===== config.mk =====
export PLATFORM = asap7
export DESIGN_NAME = sfifo_ext
export DESIGN_NICKNAME = d
export VERILOG_FILES = /design/src/rtl/sfifo_pkg.sv /design/src/rtl/sfifo_fwft_stage.sv /design/src/rtl/simple_dpram_logic.sv /design/src/rtl/sfifo_ext.sv
export SDC_FILE = /design/constraint.sdc
export NUM_CORES = 1
export LEC_CHECK = 0
export BUFFER_PORTS_ARGS = -buffer_cell BUFx2_ASAP7_75t_R
export CAP_MARGIN = 10
export CORE_UTILIZATION = 50
export CORNER = TC
export DETAILED_ROUTE_END_ITERATION = 16
export PLACE_DENSITY = 0.76
export SLEW_MARGIN = 10
export SYNTH_ARGS = -nofsm -noshare
export SYNTH_HDL_FRONTEND = slang
export SYNTH_SLANG_ARGS = --single-unit

===== constraint.sdc =====
# times in ps, capacitances in fF
create_clock -name clk -period 500 [get_ports clk]
set_input_delay 50 -clock clk [delete_from_list [all_inputs] [get_ports clk]]
set_output_delay 50 -clock clk [all_outputs]
set_load 1 [all_outputs]

===== src/rtl/sfifo_pkg.sv =====
// Shared constants, pointer type and helpers for the sfifo_ext family.
package sfifo_pkg;

  localparam string FwftTrue  = "true";
  localparam string FwftFalse = "false";

  // Widest legal pointer; instances narrow it to ADDR_WIDTH+1 bits.
  localparam int unsigned MaxAddrWidth = 16;
  typedef logic [MaxAddrWidth:0] ptr_t;

  function automatic ptr_t ptr_cnt(input ptr_t wr_ptr, input ptr_t rd_ptr,
                                   input int unsigned addr_width);
    ptr_t mask;
    mask = ptr_t'((1 << (addr_width + 1)) - 1);
    return (wr_ptr - rd_ptr) & mask;
  endfunction

endpackage


===== src/rtl/sfifo_fwft_stage.sv =====
// Show-ahead output register: holds the head word and refills from RAM or,
// when RAM is empty, directly from the write port.
module sfifo_fwft_stage #(
  parameter int unsigned WIDTH = 8
) (
  input  logic             clk,
  input  logic             rst_n,
  input  logic             i_clr,
  input  logic             i_wr_acc,
  input  logic [WIDTH-1:0] i_wdat,
  input  logic             i_pop,
  input  logic             i_mem_empty,
  input  logic [WIDTH-1:0] i_mem_rdat,
  output logic             o_mem_wen,
  output logic             o_mem_ren,
  output logic             o_vld,
  output logic [WIDTH-1:0] o_dat
);

  logic             r_vld;
  logic [WIDTH-1:0] r_dat;
  logic             w_need;
  logic             w_bypass;

  assign w_need    = ~r_vld | i_pop;
  // Writing straight into an empty stage keeps write-to-visible latency at one cycle.
  assign w_bypass  = w_need & i_mem_empty & i_wr_acc;
  assign o_mem_wen = i_wr_acc & ~w_bypass;
  assign o_mem_ren = w_need & ~i_mem_empty;
  assign o_vld     = r_vld;
  assign o_dat     = r_dat;

  always_ff @(posedge clk or negedge rst_n) begin
    if (!rst_n) begin
      r_vld <= 1'b0;
      r_dat <= '0;
    end else if (i_clr) begin
      r_vld <= 1'b0;
    end else if (o_mem_ren) begin
      r_vld <= 1'b1;
      r_dat <= i_mem_rdat;
    end else if (w_bypass) begin
      r_vld <= 1'b1;
      r_dat <= i_wdat;
    end else if (i_pop) begin
      r_vld <= 1'b0;
    end
  end

endmodule


===== src/rtl/simple_dpram_logic.sv =====
// Simple dual-port RAM: one write port, one read port, optional output register.
module simple_dpram_logic #(
  parameter int unsigned ADDR_WIDTH = 4,
  parameter int unsigned DATA_WIDTH = 8,
  parameter string       DOUT_REG   = "false"
) (
  input  logic                  clk,
  input  logic                  rst_n,
  input  logic                  i_wen,
  input  logic [ADDR_WIDTH-1:0] i_waddr,
  input  logic [DATA_WIDTH-1:0] i_wdat,
  input  logic                  i_ren,
  input  logic [ADDR_WIDTH-1:0] i_raddr,
  output logic [DATA_WIDTH-1:0] o_rdat
);

  logic [DATA_WIDTH-1:0] r_mem [0:(2**ADDR_WIDTH)-1];

  always_ff @(posedge clk) begin
    if (i_wen) r_mem[i_waddr] <= i_wdat;
  end

  if (DOUT_REG == "true") begin : g_reg
    always_ff @(posedge clk or negedge rst_n) begin
      if (!rst_n)     o_rdat <= '0;
      else if (i_ren) o_rdat <= r_mem[i_raddr];
    end
  end else begin : g_comb
    logic w_unused;
    assign w_unused = ^{rst_n, i_ren};
    assign o_rdat   = r_mem[i_raddr];
  end

endmodule


===== src/rtl/sfifo_ext.sv =====
// Synchronous FIFO with optional FWFT read, occupancy count, thresholds,
// sticky overflow/underflow flags and synchronous flush.
module sfifo_ext import sfifo_pkg::*; #(
  parameter int unsigned ADDR_WIDTH = 4,
  parameter int unsigned WIDTH      = 8,
  parameter string       FWFT       = FwftFalse
) (
  input  logic                  clk,
  input  logic                  rst_n,
  input  logic                  fifo_clr,
  input  logic                  fifo_wen,
  input  logic [WIDTH-1:0]      fifo_wdat,
  input  logic                  fifo_ren,
  output logic [WIDTH-1:0]      fifo_rdat,
  output logic                  fifo_rvld,
  output logic                  fifo_empty,
  output logic                  fifo_full,
  input  logic [ADDR_WIDTH:0]   afull_th,
  input  logic [ADDR_WIDTH:0]   aempty_th,
  output logic                  fifo_afull,
  output logic                  fifo_aempty,
  output logic [ADDR_WIDTH:0]   fifo_cnt,
  output logic                  fifo_ovf,
  output logic                  fifo_udf
);

  localparam int unsigned         Depth  = 2 ** ADDR_WIDTH;
  localparam logic [ADDR_WIDTH:0] CntMax = (ADDR_WIDTH + 1)'(Depth);

  typedef logic [ADDR_WIDTH:0] fifo_ptr_t;

  fifo_ptr_t           r_wr_ptr, r_rd_ptr;
  logic [ADDR_WIDTH:0] r_cnt;
  logic                r_ovf, r_udf;
  logic                w_full, w_empty, w_mem_empty;
  logic                w_wr_acc, w_rd_acc;
  logic                w_mem_wen, w_mem_ren;
  logic [WIDTH-1:0]    w_mem_rdat;

  assign w_mem_empty = (r_wr_ptr == r_rd_ptr);
  // Flush wins over any request in the same cycle.
  assign w_wr_acc    = fifo_wen & ~w_full & ~fifo_clr;
  assign w_rd_acc    = fifo_ren & ~w_empty & ~fifo_clr;

  simple_dpram_logic #(
    .ADDR_WIDTH (ADDR_WIDTH),
    .DATA_WIDTH (WIDTH),
    .DOUT_REG   ("false")
  ) u_mem (
    .clk     (clk),
    .rst_n   (rst_n),
    .i_wen   (w_mem_wen),
    .i_waddr (r_wr_ptr[ADDR_WIDTH-1:0]),
    .i_wdat  (fifo_wdat),
    .i_ren   (w_mem_ren),
    .i_raddr (r_rd_ptr[ADDR_WIDTH-1:0]),
    .o_rdat  (w_mem_rdat)
  );

  if (FWFT == FwftTrue) begin : g_fwft
    logic             w_stage_vld;
    logic [WIDTH-1:0] w_stage_dat;

    sfifo_fwft_stage #(
      .WIDTH (WIDTH)
    ) u_stage (
      .clk         (clk),
      .rst_n       (rst_n),
      .i_clr       (fifo_clr),
      .i_wr_acc    (w_wr_acc),
      .i_wdat      (fifo_wdat),
      .i_pop       (w_rd_acc),
      .i_mem_empty (w_mem_empty),
      .i_mem_rdat  (w_mem_rdat),
      .o_mem_wen   (w_mem_wen),
      .o_mem_ren   (w_mem_ren),
      .o_vld       (w_stage_vld),
      .o_dat       (w_stage_dat)
    );

    // The stage word counts toward capacity, so full comes from the count.
    assign w_full    = (r_cnt == CntMax);
    assign w_empty   = ~w_stage_vld;
    assign fifo_rvld = w_stage_vld;
    assign fifo_rdat = w_stage_dat;
  end else begin : g_std
    logic [WIDTH-1:0] r_rdat;
    logic             r_rvld;

    assign w_full    = (r_wr_ptr[ADDR_WIDTH] != r_rd_ptr[ADDR_WIDTH]) &&
                       (r_wr_ptr[ADDR_WIDTH-1:0] == r_rd_ptr[ADDR_WIDTH-1:0]);
    assign w_empty   = w_mem_empty;
    assign w_mem_wen = w_wr_acc;
    assign w_mem_ren = w_rd_acc;
    assign fifo_rvld = r_rvld;
    assign fifo_rdat = r_rdat;

    always_ff @(posedge clk or negedge rst_n) begin
      if (!rst_n) begin
        r_rdat <= '0;
        r_rvld <= 1'b0;
      end else begin
        r_rvld <= w_rd_acc;
        if (w_rd_acc) r_rdat <= w_mem_rdat;
      end
    end
  end

  always_ff @(posedge clk or negedge rst_n) begin
    if (!rst_n) begin
      r_wr_ptr <= '0;
      r_rd_ptr <= '0;
      r_cnt    <= '0;
      r_ovf    <= 1'b0;
      r_udf    <= 1'b0;
    end else if (fifo_clr) begin
      r_wr_ptr <= '0;
      r_rd_ptr <= '0;
      r_cnt    <= '0;
      r_ovf    <= 1'b0;
      r_udf    <= 1'b0;
    end else begin
      if (w_mem_wen) r_wr_ptr <= r_wr_ptr + 1'b1;
      if (w_mem_ren) r_rd_ptr <= r_rd_ptr + 1'b1;
      case ({w_wr_acc, w_rd_acc})
        2'b10:   r_cnt <= r_cnt + 1'b1;
        2'b01:   r_cnt <= r_cnt - 1'b1;
        default: r_cnt <= r_cnt;
      endcase
      r_ovf <= r_ovf | (fifo_wen & w_full);
      r_udf <= r_udf | (fifo_ren & w_empty);
    end
  end

  assign fifo_empty  = w_empty;
  assign fifo_full   = w_full;
  assign fifo_cnt    = r_cnt;
  assign fifo_ovf    = r_ovf;
  assign fifo_udf    = r_udf;
  assign fifo_afull  = (r_cnt >= afull_th);
  assign fifo_aempty = (r_cnt <= aempty_th);

endmodule


==> flow_summary.toml, run 1 <==
[outcome]
status = "completed"

[worst_setup_path]
ff2ff_path_depth = 9
worst-endpoint-required_ps = 565
r2r_end = "fifo_cnt[3]"
critPathKind = "register to register"
ff2ff_setup_slack_ps = 62
start_kind = "register"
cp.arrival_ps = 503
cp_max_fo = 8
endpoint_kind = "register"
crit_end = "fifo_cnt[3]"
regToRegStartpoint = "r_rd_ptr[0]"
cp-startpoint = "r_rd_ptr[0]"

[power_and_ir_drop]
p_switching_mw = 0.281
power.static_leakage_nw = 110
pwr-share-clk = 0.374
peakVddDrop_mv = 3.27
power.density_nw_per_um2 = 8620
power_frac_comb = 0.203
swShare = 0.271
pwr-share-seq = 0.422
p_int_mw = 0.753

[global_route]
grt_pass1_wl_um = 3320
globalRouteTotalUtil = 0.0901
grt_pass1_vias = 6506
overflow = 0
grt_start_max_net_pins = 83

[synth]
yosys.area_share.simple = 0.230
synth-xor-area-share = 0.0230
yosys.cell_types.count = 35
synth_compound_area_frac = 0.208
synth-async-reset-ratio = 0.169
synthAdderAreaFrac = 0.0128
synth_comb_area_leader = "simple AND/OR/NAND/NOR gates"
ys_warn_count = 1
syn_area_sq_um = 114
syn_avg_cell_area_sq_um = 0.131
synth_seq_cells = 154
synth.yosys.seq_area_share = 0.415
synth-main-ff-cell = "DFFHQNx1"
synth_cells = 871

[cells_and_area]
fin_nets = 921
final_common_cell = "DFFHQNx1"
n_fill_cell = 1132
synthToLayoutAreaGrowth_pct = 5.50
antenna_cells = 0
final_cell_mix = "DFFHQNx1, NOR2x1, AO21x1"
final_area_sq_um = 120
drive_gt1_frac = 0.280

[route]
firstDrtPassIters = 4
wl_um = 2140
route.detailed.drc = 0
routedWlPerCell_um = 2.10
m2_length_um = 861
wl_m3_um = 1020
drt-initial-drc-count = 249
dr_total_vias = 7495
dr_wl_m4_um = 236
vias_per_cell = 7.36
ant_nets = 0

[sta]
timing.final.hold_violations = 0
slew_violations = 0
slew_headroom = 0.473
hold_slack_ps = 13.7
fmax_mhz = 2280
setup_tns_ps = 0
rsz0062_at_grt = "no"
finalSetupViolCount = 0
skew_ps = 6.65
finalCritPeriodShare = 0.877
fin_crit_ps = 438
tightest_slew_ps = 169

[clock_network]
clk_latency_ps = 86
cts_buffers = 17
cts.sinks = 154
clk_pin_slew_ps = 15
cts_resized = 0
cts_tree = "built"
clk_path_buf_depth = 2
h-tree-depth = 4
cts_root_buf = "BUFx4"

[floorplan]
ios = 43
start_util = 0.510
die_x_um = 17.1
rows = 55
dieArea_sq_um = 292
coreArea_sq_um = 223
die_h_um = 17.1

[hold_path]
hold_path.class = "input pin to register"

[placement]
gp_congestion = 0.558
dpl.hpwl_um = 1380
post_dp_cell_area_sq_um = 113
io_buffers = 42

[run]
drv_cap = 0
[synth_stat cells (all sizes together), types with 2 or more instances]
master | n | area share
FA | 2 | 0.0036
OAI21 | 11 | 0.011
NOR2 | 101 | 0.079
MAJ | 8 | 0.0092
OA21 | 45 | 0.040
DFFHQN | 128 | 0.33
AND4 | 12 | 0.011
DFFASRHQN | 26 | 0.087
XOR2 | 7 | 0.010
AND2 | 15 | 0.012
OR3 | 35 | 0.027
XNOR2 | 9 | 0.013
OR2 | 3 | 0.0023
AND3 | 20 | 0.015
OA211 | 66 | 0.068
OR5 | 5 | 0.0053
INV | 90 | 0.035
BUF | 75 | 0.076
NAND2 | 91 | 0.070
AO21 | 110 | 0.086
OR4 | 9 | 0.0082
[power groups by stage]
stage | registers, mW | logic [mW] | clock network (mW)
floorplan | 0.444 | 0.177 | 0
global route | 0.438 | 0.221 | 0.399
detailed placement | 0.448 | 0.209 | 0
global placement | 0.447 | 0.208 | 0
CTS | 0.437 | 0.211 | 0.389
finish | 0.436 | 0.210 | 0.387
[registers in the layout, summed over array words and instances, names as in the netlist]
register     count
u_mem.r_mem    128
fifo_rdat        8
fifo_cnt         5
r_rd_ptr         5
r_wr_ptr         5
fifo_ovf         1
fifo_rvld        1
fifo_udf         1
[layout make-up]
type / instances / area [sq um] / area share
tie cells: 26 / 1.14 / 0.00948
clock inverters: 8 / 1.01 / 0.00839
clock buffers: 23 / 5.31 / 0.0442
flip-flops and latches: 154 / 47.2 / 0.393
multi-input cells: 551 / 53.9 / 0.449
well taps: 110 / 3.21 / 0.0267
repair buffers: 56 / 4.27 / 0.0356
inverters: 90 / 3.94 / 0.0328
[cells by family after synthesis]
kind of cell             after synthesis
AND/OR/NAND/NOR                      291
AO/OA/AOI/OAI                        234
buffers and inverters                165
flip-flops                           154
XOR/XNOR                              16
adder cells (fa/ha/maj)               10
other                                  1
[metrics by stage]
stage               setup WS [ps]  std cells  power [mW]   util
detailed placement           66.8        982       0.657  0.508
global route                 48.9       1018        1.06  0.538
floorplan                    95.1        896       0.621      -
finish                       61.6       1018        1.03  0.538
CTS                          63.0       1018        1.04  0.538
global placement             76.8        982       0.655  0.508
[metal layers]
layer / part of all wire / GRT usage / vias up
M2: 0.40 / 0.226 / 4146
M3: 0.48 / 0.174 / 424
M4: 0.11 / 0.0255 / 31
M7: 0 / 0 / -
M6: 0 / 0 / 0
M1: - / - / 2894
M5: 0.010 / 0.0154 / 0
[worst min path at each step]
stage	from	to	slack [ps]	cells after the start
5_1_grt	fifo_ren	fifo_udf	9	3
4_1_cts	fifo_ren	fifo_udf	11	3
6_report	fifo_ren	fifo_udf	14	3
3_3_place_gp	u_mem.r_mem[11][0]	u_mem.r_mem[11][0]	65	2
3_5_place_dp	u_mem.r_mem[11][0]	u_mem.r_mem[11][0]	65	2
2_1_floorplan	rst_n	fifo_cnt[0]	29	0
[critical path, stage by stage, from the launching register on]
cell,delay [ps]
DFFASRHQNx1,88
XOR2x2,45
OR5x1,57
OA211x2,56
INVx1,20
FAx1,29
FAx1,38
XNOR2x1,34
AND4x1,34
AO21x1,17
[what timing repair did]
item,CTS,global route
setup buffers,0,0
hold buffers,5,0
endpoints found under the hold margin,28,0
Note: power is estimated with default switching activity, not from simulation.
==> inputs of run 2 (changes only) <==
Settings changed: ABC_AREA set to 1.
==> run 2 against run 1 <==
  * Clock skew is 0.91 ps lower
  * Die area hardly changed
  * Cell count is 2.9% lower
  * Utilization is 0.25 points higher
  * Global-route usage is 0.63 points higher
  * Sequential power is 4% higher
  * Critical path depth is 1 higher
  * Highest routed layer unchanged
==> flow_summary.toml, run 2 <==
[clock_network]
clk_pin_slew_ps = 18
cts_root_buf = "BUFx4"
cts.sinks = 154
cts_tree = "built"
cts_buffers = 17
clk_path_buf_depth = 2
cts_hold_buf = 1
clk_latency_ps = 87
cts_setup_buffers = 0
cts_resized = 0
h-tree-depth = 4

[hold_path]
min_to = "u_mem.r_mem[7][5]"
hold_depth = 2
hold_path.class = "input pin to register"
hold_start = "fifo_wdat[5]"

[route]
wl_um = 2250
dr_wl_m4_um = 239
route.detailed.drc = 0
wl_m3_um = 1110
vias_per_cell = 7.55
firstDrtPassIters = 4
drt-initial-drc-count = 141
dr_total_vias = 7462
ant_nets = 0
m2_length_um = 871
routedWlPerCell_um = 2.27

[cells_and_area]
regMostFlops = "u_mem.r_mem"
largest_reg_flops = 128
drive_gt1_frac = 0.203
final_cell_mix = "AO21x1, DFFHQNx1, OAI21x1"
n_fill_cell = 1150
antenna_cells = 0
final_common_cell = "AO21x1"
synthToLayoutAreaGrowth_pct = 6.11
layout.cells.non_filler = 988
fin_nets = 890

[synth]
yosys.cell_types.count = 37
synthTopCellsByArea = "DFFHQNx1, AO21x1, OAI21x1, DFFASRHQNx1, NOR2x1"
yosysTopAreaCellShare = 0.329
synth-main-ff-cell = "DFFHQNx1"
yosys.area.top_type = "DFFHQNx1"
synth.yosys.seq_area_share = 0.415
syn_area_sq_um = 114
synth_seq_cells = 154
syn_avg_cell_area_sq_um = 0.137
synth_common_cells = "AO21x1, DFFHQNx1, OAI21x1, NOR2x1, NAND2x1"
ys_warn_count = 1
synth-async-reset-ratio = 0.169
synth_cells = 831
synthMostInstantiatedCell = "AO21x1"

[global_route]
globalRouteTotalUtil = 0.0964
overflow = 0
grt_pass1_vias = 6703
grt_start_max_net_pins = 68
grt_pass1_wl_um = 3510

[sta]
fin_ws_ps = 64.6
fmax_mhz = 2300
fin_crit_ps = 435
tightest_slew_ps = 183
finalCritPeriodShare = 0.871
timing.final.hold_violations = 0
slew_headroom = 0.429
skew_ps = 5.74
rsz0062_at_grt = "no"
setup_tns_ps = 0
slew_violations = 0
hold_slack_ps = 2.24
finalSetupViolCount = 0

[worst_setup_path]
cp.arrival_ps = 501
worst-endpoint-required_ps = 565
r2r_end = "fifo_cnt[3]"
endpoint_kind = "register"
start_kind = "register"
ff2ff_path_depth = 10
cp_max_fo = 10
ff2ff_setup_slack_ps = 65
regToRegStartpoint = "r_wr_ptr[3]"
critPathKind = "register to register"

[placement]
dpl.hpwl_um = 1460
dp.cells = 953
io_buffers = 42
place_ws_ps = 69.0
gp_congestion = 0.557

[floorplan]
die_x_um = 17.1
dieArea_sq_um = 291
ios = 43
start_util = 0.509
coreArea_sq_um = 223
die_h_um = 17.1
rows = 55

[run]
drv_cap = 0

[power_and_ir_drop]
peakVddDrop_mv = 3.28
power.static_leakage_nw = 110
power.density_nw_per_um2 = 8590

[outcome]
status = "completed"
## run 2: changes by cell type in the layout (fill, tap and decap cells not counted), sizes merged, moves of 31 or more
cell,previous run,this run
AO21,110,253
OAI21,11,110
OA211,66,0
NOR2,101,53
INV,97,53
OA21,45,11
OR3,35,1
NAND2,91,60
## run 2: cell type report
type | count | area (sq um) | share of cell area
tie | 26 | 1.14 | 0.00944
sequential | 154 | 47.2 | 0.392
multi-input combinational | 564 | 56.9 | 0.472
clock inverter | 7 | 0.598 | 0.00496
tap | 110 | 3.21 | 0.0266
clock buffer | 25 | 5.12 | 0.0425
inverter | 46 | 2.07 | 0.0172
timing repair buffer | 56 | 4.30 | 0.0357
## run 2: report_power, final
| part | switching, mW | internal, mW |
|---|---|---|
| Clock | 0.146 | 0.219 |
| Sequential | 0.0344 | 0.417 |
| Combinational | 0.111 | 0.107 |
| Total | 0.291 | 0.743 |
## run 2: through the flow
step | total power, mW | utilization | instance area, sq um
6_report | 1.03 | 0.541 | 121
5_1_grt | 1.06 | 0.541 | 121
4_1_cts | 1.04 | 0.540 | 120
3_5_place_dp | 0.681 | 0.514 | 115
3_3_place_gp | 0.679 | 0.514 | 115
2_1_floorplan | 0.644 | - | 115
## run 2: critical path: stages (launching register included)
cell	delay (ps)
DFFASRHQNx1	87
XOR2x2	47
NOR2x1	12
NAND2x1	28
OAI21x1	33
NAND2x2	41
FAx1	38
FAx1	34
XNOR2x2	42
XOR2x2	33
AO21x1	18
## run 2: cells by family after synthesis
family,share of synthesized area
fa+ha+maj,0.00591
flops,0.415
simple gates,0.130
other cells,0.000385
compound gates,0.349
xor+xnor,0.0160
buf+inv,0.0832
## run 2: worst max path at each step
stage,from,to,slack [ps]
2_1_floorplan,r_rd_ptr[0],fifo_cnt[3],98
3_3_place_gp,r_wr_ptr[2],fifo_cnt[3],76
3_5_place_dp,r_wr_ptr[3],fifo_cnt[3],69
4_1_cts,r_wr_ptr[2],fifo_cnt[3],64
5_1_grt,r_wr_ptr[2],fifo_cnt[3],50
6_report,r_wr_ptr[3],fifo_cnt[3],65
## run 2: per-layer routing
metal	vias to the layer above	part of all wire	GRT usage
M1	2863	-	-
M2	4143	0.39	0.234
M3	426	0.49	0.196
M4	30	0.11	0.0237
M5	0	0.012	0.0168
M6	0	0	0
M7	-	0	0
==> inputs of run 3 (changes only) <==
--- a/config.mk
+++ b/config.mk
@@ -10,6 +10,7 @@
 export CAP_MARGIN = 10
-export CORE_UTILIZATION = 50
+export CORE_UTILIZATION = 60
 export CORNER = TC
 export DETAILED_ROUTE_END_ITERATION = 16
-export PLACE_DENSITY = 0.76
+export PLACE_DENSITY = 0.87
+export RECOVER_POWER = 25
 export SLEW_MARGIN = 10
==> constraint.sdc (replaced) <==
# times in ps, capacitances in fF
create_clock -name clk -period 500 [get_ports clk]
set_input_delay 100 -clock clk [delete_from_list [all_inputs] [get_ports clk]]
set_output_delay 100 -clock clk [all_outputs]
set_load 1 [all_outputs]
==> run 3 against run 2 <==
  * First-iteration DRC count decreased by 24%
  * Global-route usage increased by 1.3 points
  * Worst setup slack got worse by 5.9 ps
  * Combinational power about the same
  * Sequential cell count unchanged
  * Hold slack improved by 32 ps
  * Total power decreased by 3.5%
  * Count of clock-buffer cells in the layout increased by 3
  * Clock skew increased by 1.5 ps
  * Sequential share of layout area increased by 0.33 points
  * Maximum frequency decreased by 1.3%
  * Final area decreased by 0.85%
  * Critical path type unchanged
  * Critical endpoint unchanged
  * Largest power group unchanged
==> flow_summary.toml, run 3 (same netlist as run 2, synthesis figures left out) <==
[power_and_ir_drop]
p_int_mw = 0.718
swShare = 0.281
pwr-share-clk = 0.329
peakVddDrop_mv = 3.09
p_switching_mw = 0.280
power.static_leakage_nw = 109
pwr-share-seq = 0.454
power.density_nw_per_um2 = 8350
power_frac_comb = 0.217

[sta]
timing.final.hold_violations = 0
rsz0062_at_grt = "no"
fin_ws_ps = 58.7
finalCritPeriodShare = 0.883
fin_crit_ps = 441
slew_violations = 0
finalSetupViolCount = 0
setup_tns_ps = 0
skew_ps = 7.21
slew_headroom = 0.433
tightest_slew_ps = 181
fmax_mhz = 2270

[cells_and_area]
final_area_sq_um = 119
layout.cells.non_filler = 977
final_common_cell = "AO21x1"
synthToLayoutAreaGrowth_pct = 5.21
final_cell_mix = "AO21x1, DFFHQNx1, OAI21x1"
drive_gt1_frac = 0.201
regMostFlops = "u_mem.r_mem"
fin_nets = 889
antenna_cells = 0
largest_reg_flops = 128

[route]
route.detailed.drc = 0
drt-initial-drc-count = 107
wl_m3_um = 1120
dr_wl_m4_um = 244
dr_total_vias = 7528
routedWlPerCell_um = 2.21
firstDrtPassIters = 3
vias_per_cell = 7.71
top_layer = "M5"
wl_um = 2160
m2_length_um = 774
ant_nets = 0

[floorplan]
start_util = 0.613
coreArea_sq_um = 185
rows = 50
ios = 43
dieArea_sq_um = 248
die_h_um = 15.8
die_x_um = 15.8

[clock_network]
cts_root_buf = "BUFx4"
clk_path_buf_depth = 2
cts_hold_buf = 0
cts_setup_buffers = 0
cts.sinks = 154
cts_tree = "built"
clk_pin_slew_ps = 15
cts_resized = 0
cts_buffers = 17
h-tree-depth = 4
clk_latency_ps = 85

[global_route]
grt_start_max_net_pins = 67
overflow = 0
grt_pass1_wl_um = 3440
grt_pass1_vias = 6860
globalRouteTotalUtil = 0.109

[worst_setup_path]
ff2ff_path_depth = 10
endpoint_kind = "register"
cp.arrival_ps = 504
cp_max_fo = 10
start_kind = "register"
critPathKind = "register to register"
cpPeakStageDelay_ps = 88
slowest_stage = "DFFASRHQNx1"
crit_chain = "XOR2x2 > NOR2x1 > NAND2x1 > OAI21x1 > NAND2x2 > FAx1 > FAx1 > XNOR2x2 > XOR2x2 > AO21x1"
worst-endpoint-required_ps = 563

[placement]
io_buffers = 42
gp_congestion = 0.576
dp.cells = 945
dpl.hpwl_um = 1490
post_dp_cell_area_sq_um = 114
place_ws_ps = 68.9

[run]
drv_cap = 0

[hold_path]
hold_path.class = "input pin to async pin"

[outcome]
status = "completed"
==> run 3: cell count changes in the layout (fill, tap and decap cells not counted), sizes merged <==
| cell | delta |
|---|---|
| BUF | +2 |
| INV | -3 |
==> run 3: final timing paths <==
kind / from / to / slack, ps
max: r_wr_ptr[1] / fifo_cnt[3] / 59
max in group asynchronous: rst_n / r_rd_ptr[1] / 430
min in group clk: u_mem.r_mem[13][6] / u_mem.r_mem[13][6] / 51
max reg2reg: r_wr_ptr[1] / fifo_cnt[3] / 59
min reg2reg: u_mem.r_mem[13][6] / u_mem.r_mem[13][6] / 51
min: rst_n / fifo_rdat[2] / 34
==> run 3: routing by layer <==
layer | vias to the layer above | track usage
M1 | 2860 | -
M2 | 4145 | 0.253
M7 | - | 0
M5 | 0 | 0.0188
M4 | 29 | 0.0281
M6 | 0 | 0
M3 | 494 | 0.228
==> run 3: worst max-delay path: cells and delay by family (launching register included) <==
| kind | cells | cell delay, ps |
|---|---|---|
| xor gates and xnor gates | 3 | 123 |
| and+or+nand+nor | 3 | 81 |
| AOI/OAI and AO/OA | 2 | 51 |
| adders and majority gates | 2 | 73 |
| DFF | 1 | 88 |
==> run 3: per-stage QoR <==
stage / util / hold slack, ps / power (mW)
4_1_cts: 0.646 / 34.9 / 1.00
5_1_grt: 0.645 / 32.4 / 1.02
3_5_place_dp: 0.618 / 51.8 / 0.681
2_1_floorplan: - / 49.4 / 0.644
6_report: 0.645 / 34.1 / 0.998
3_3_place_gp: 0.618 / 51.3 / 0.677
==> run 3: cell type report <==
cell class,count,area (sq um)
clock buffer,28,4.83
tie,26,1.14
multi-input combinational,564,56.8
timing repair buffer,55,4.23
fill,900,65.7
clock inverter,4,0.292
inverter,46,2.07
tap,100,2.92
sequential,154,47.2
==> run 3: power groups by stage <==
stage          Combinational, mW  Sequential, mW  Clock (mW)
5_1_grt                    0.228           0.455       0.341
6_report                   0.217           0.453       0.328
4_1_cts                    0.218           0.453       0.329
3_5_place_dp               0.217           0.464           0
2_1_floorplan              0.189           0.455           0
3_3_place_gp               0.215           0.463           0
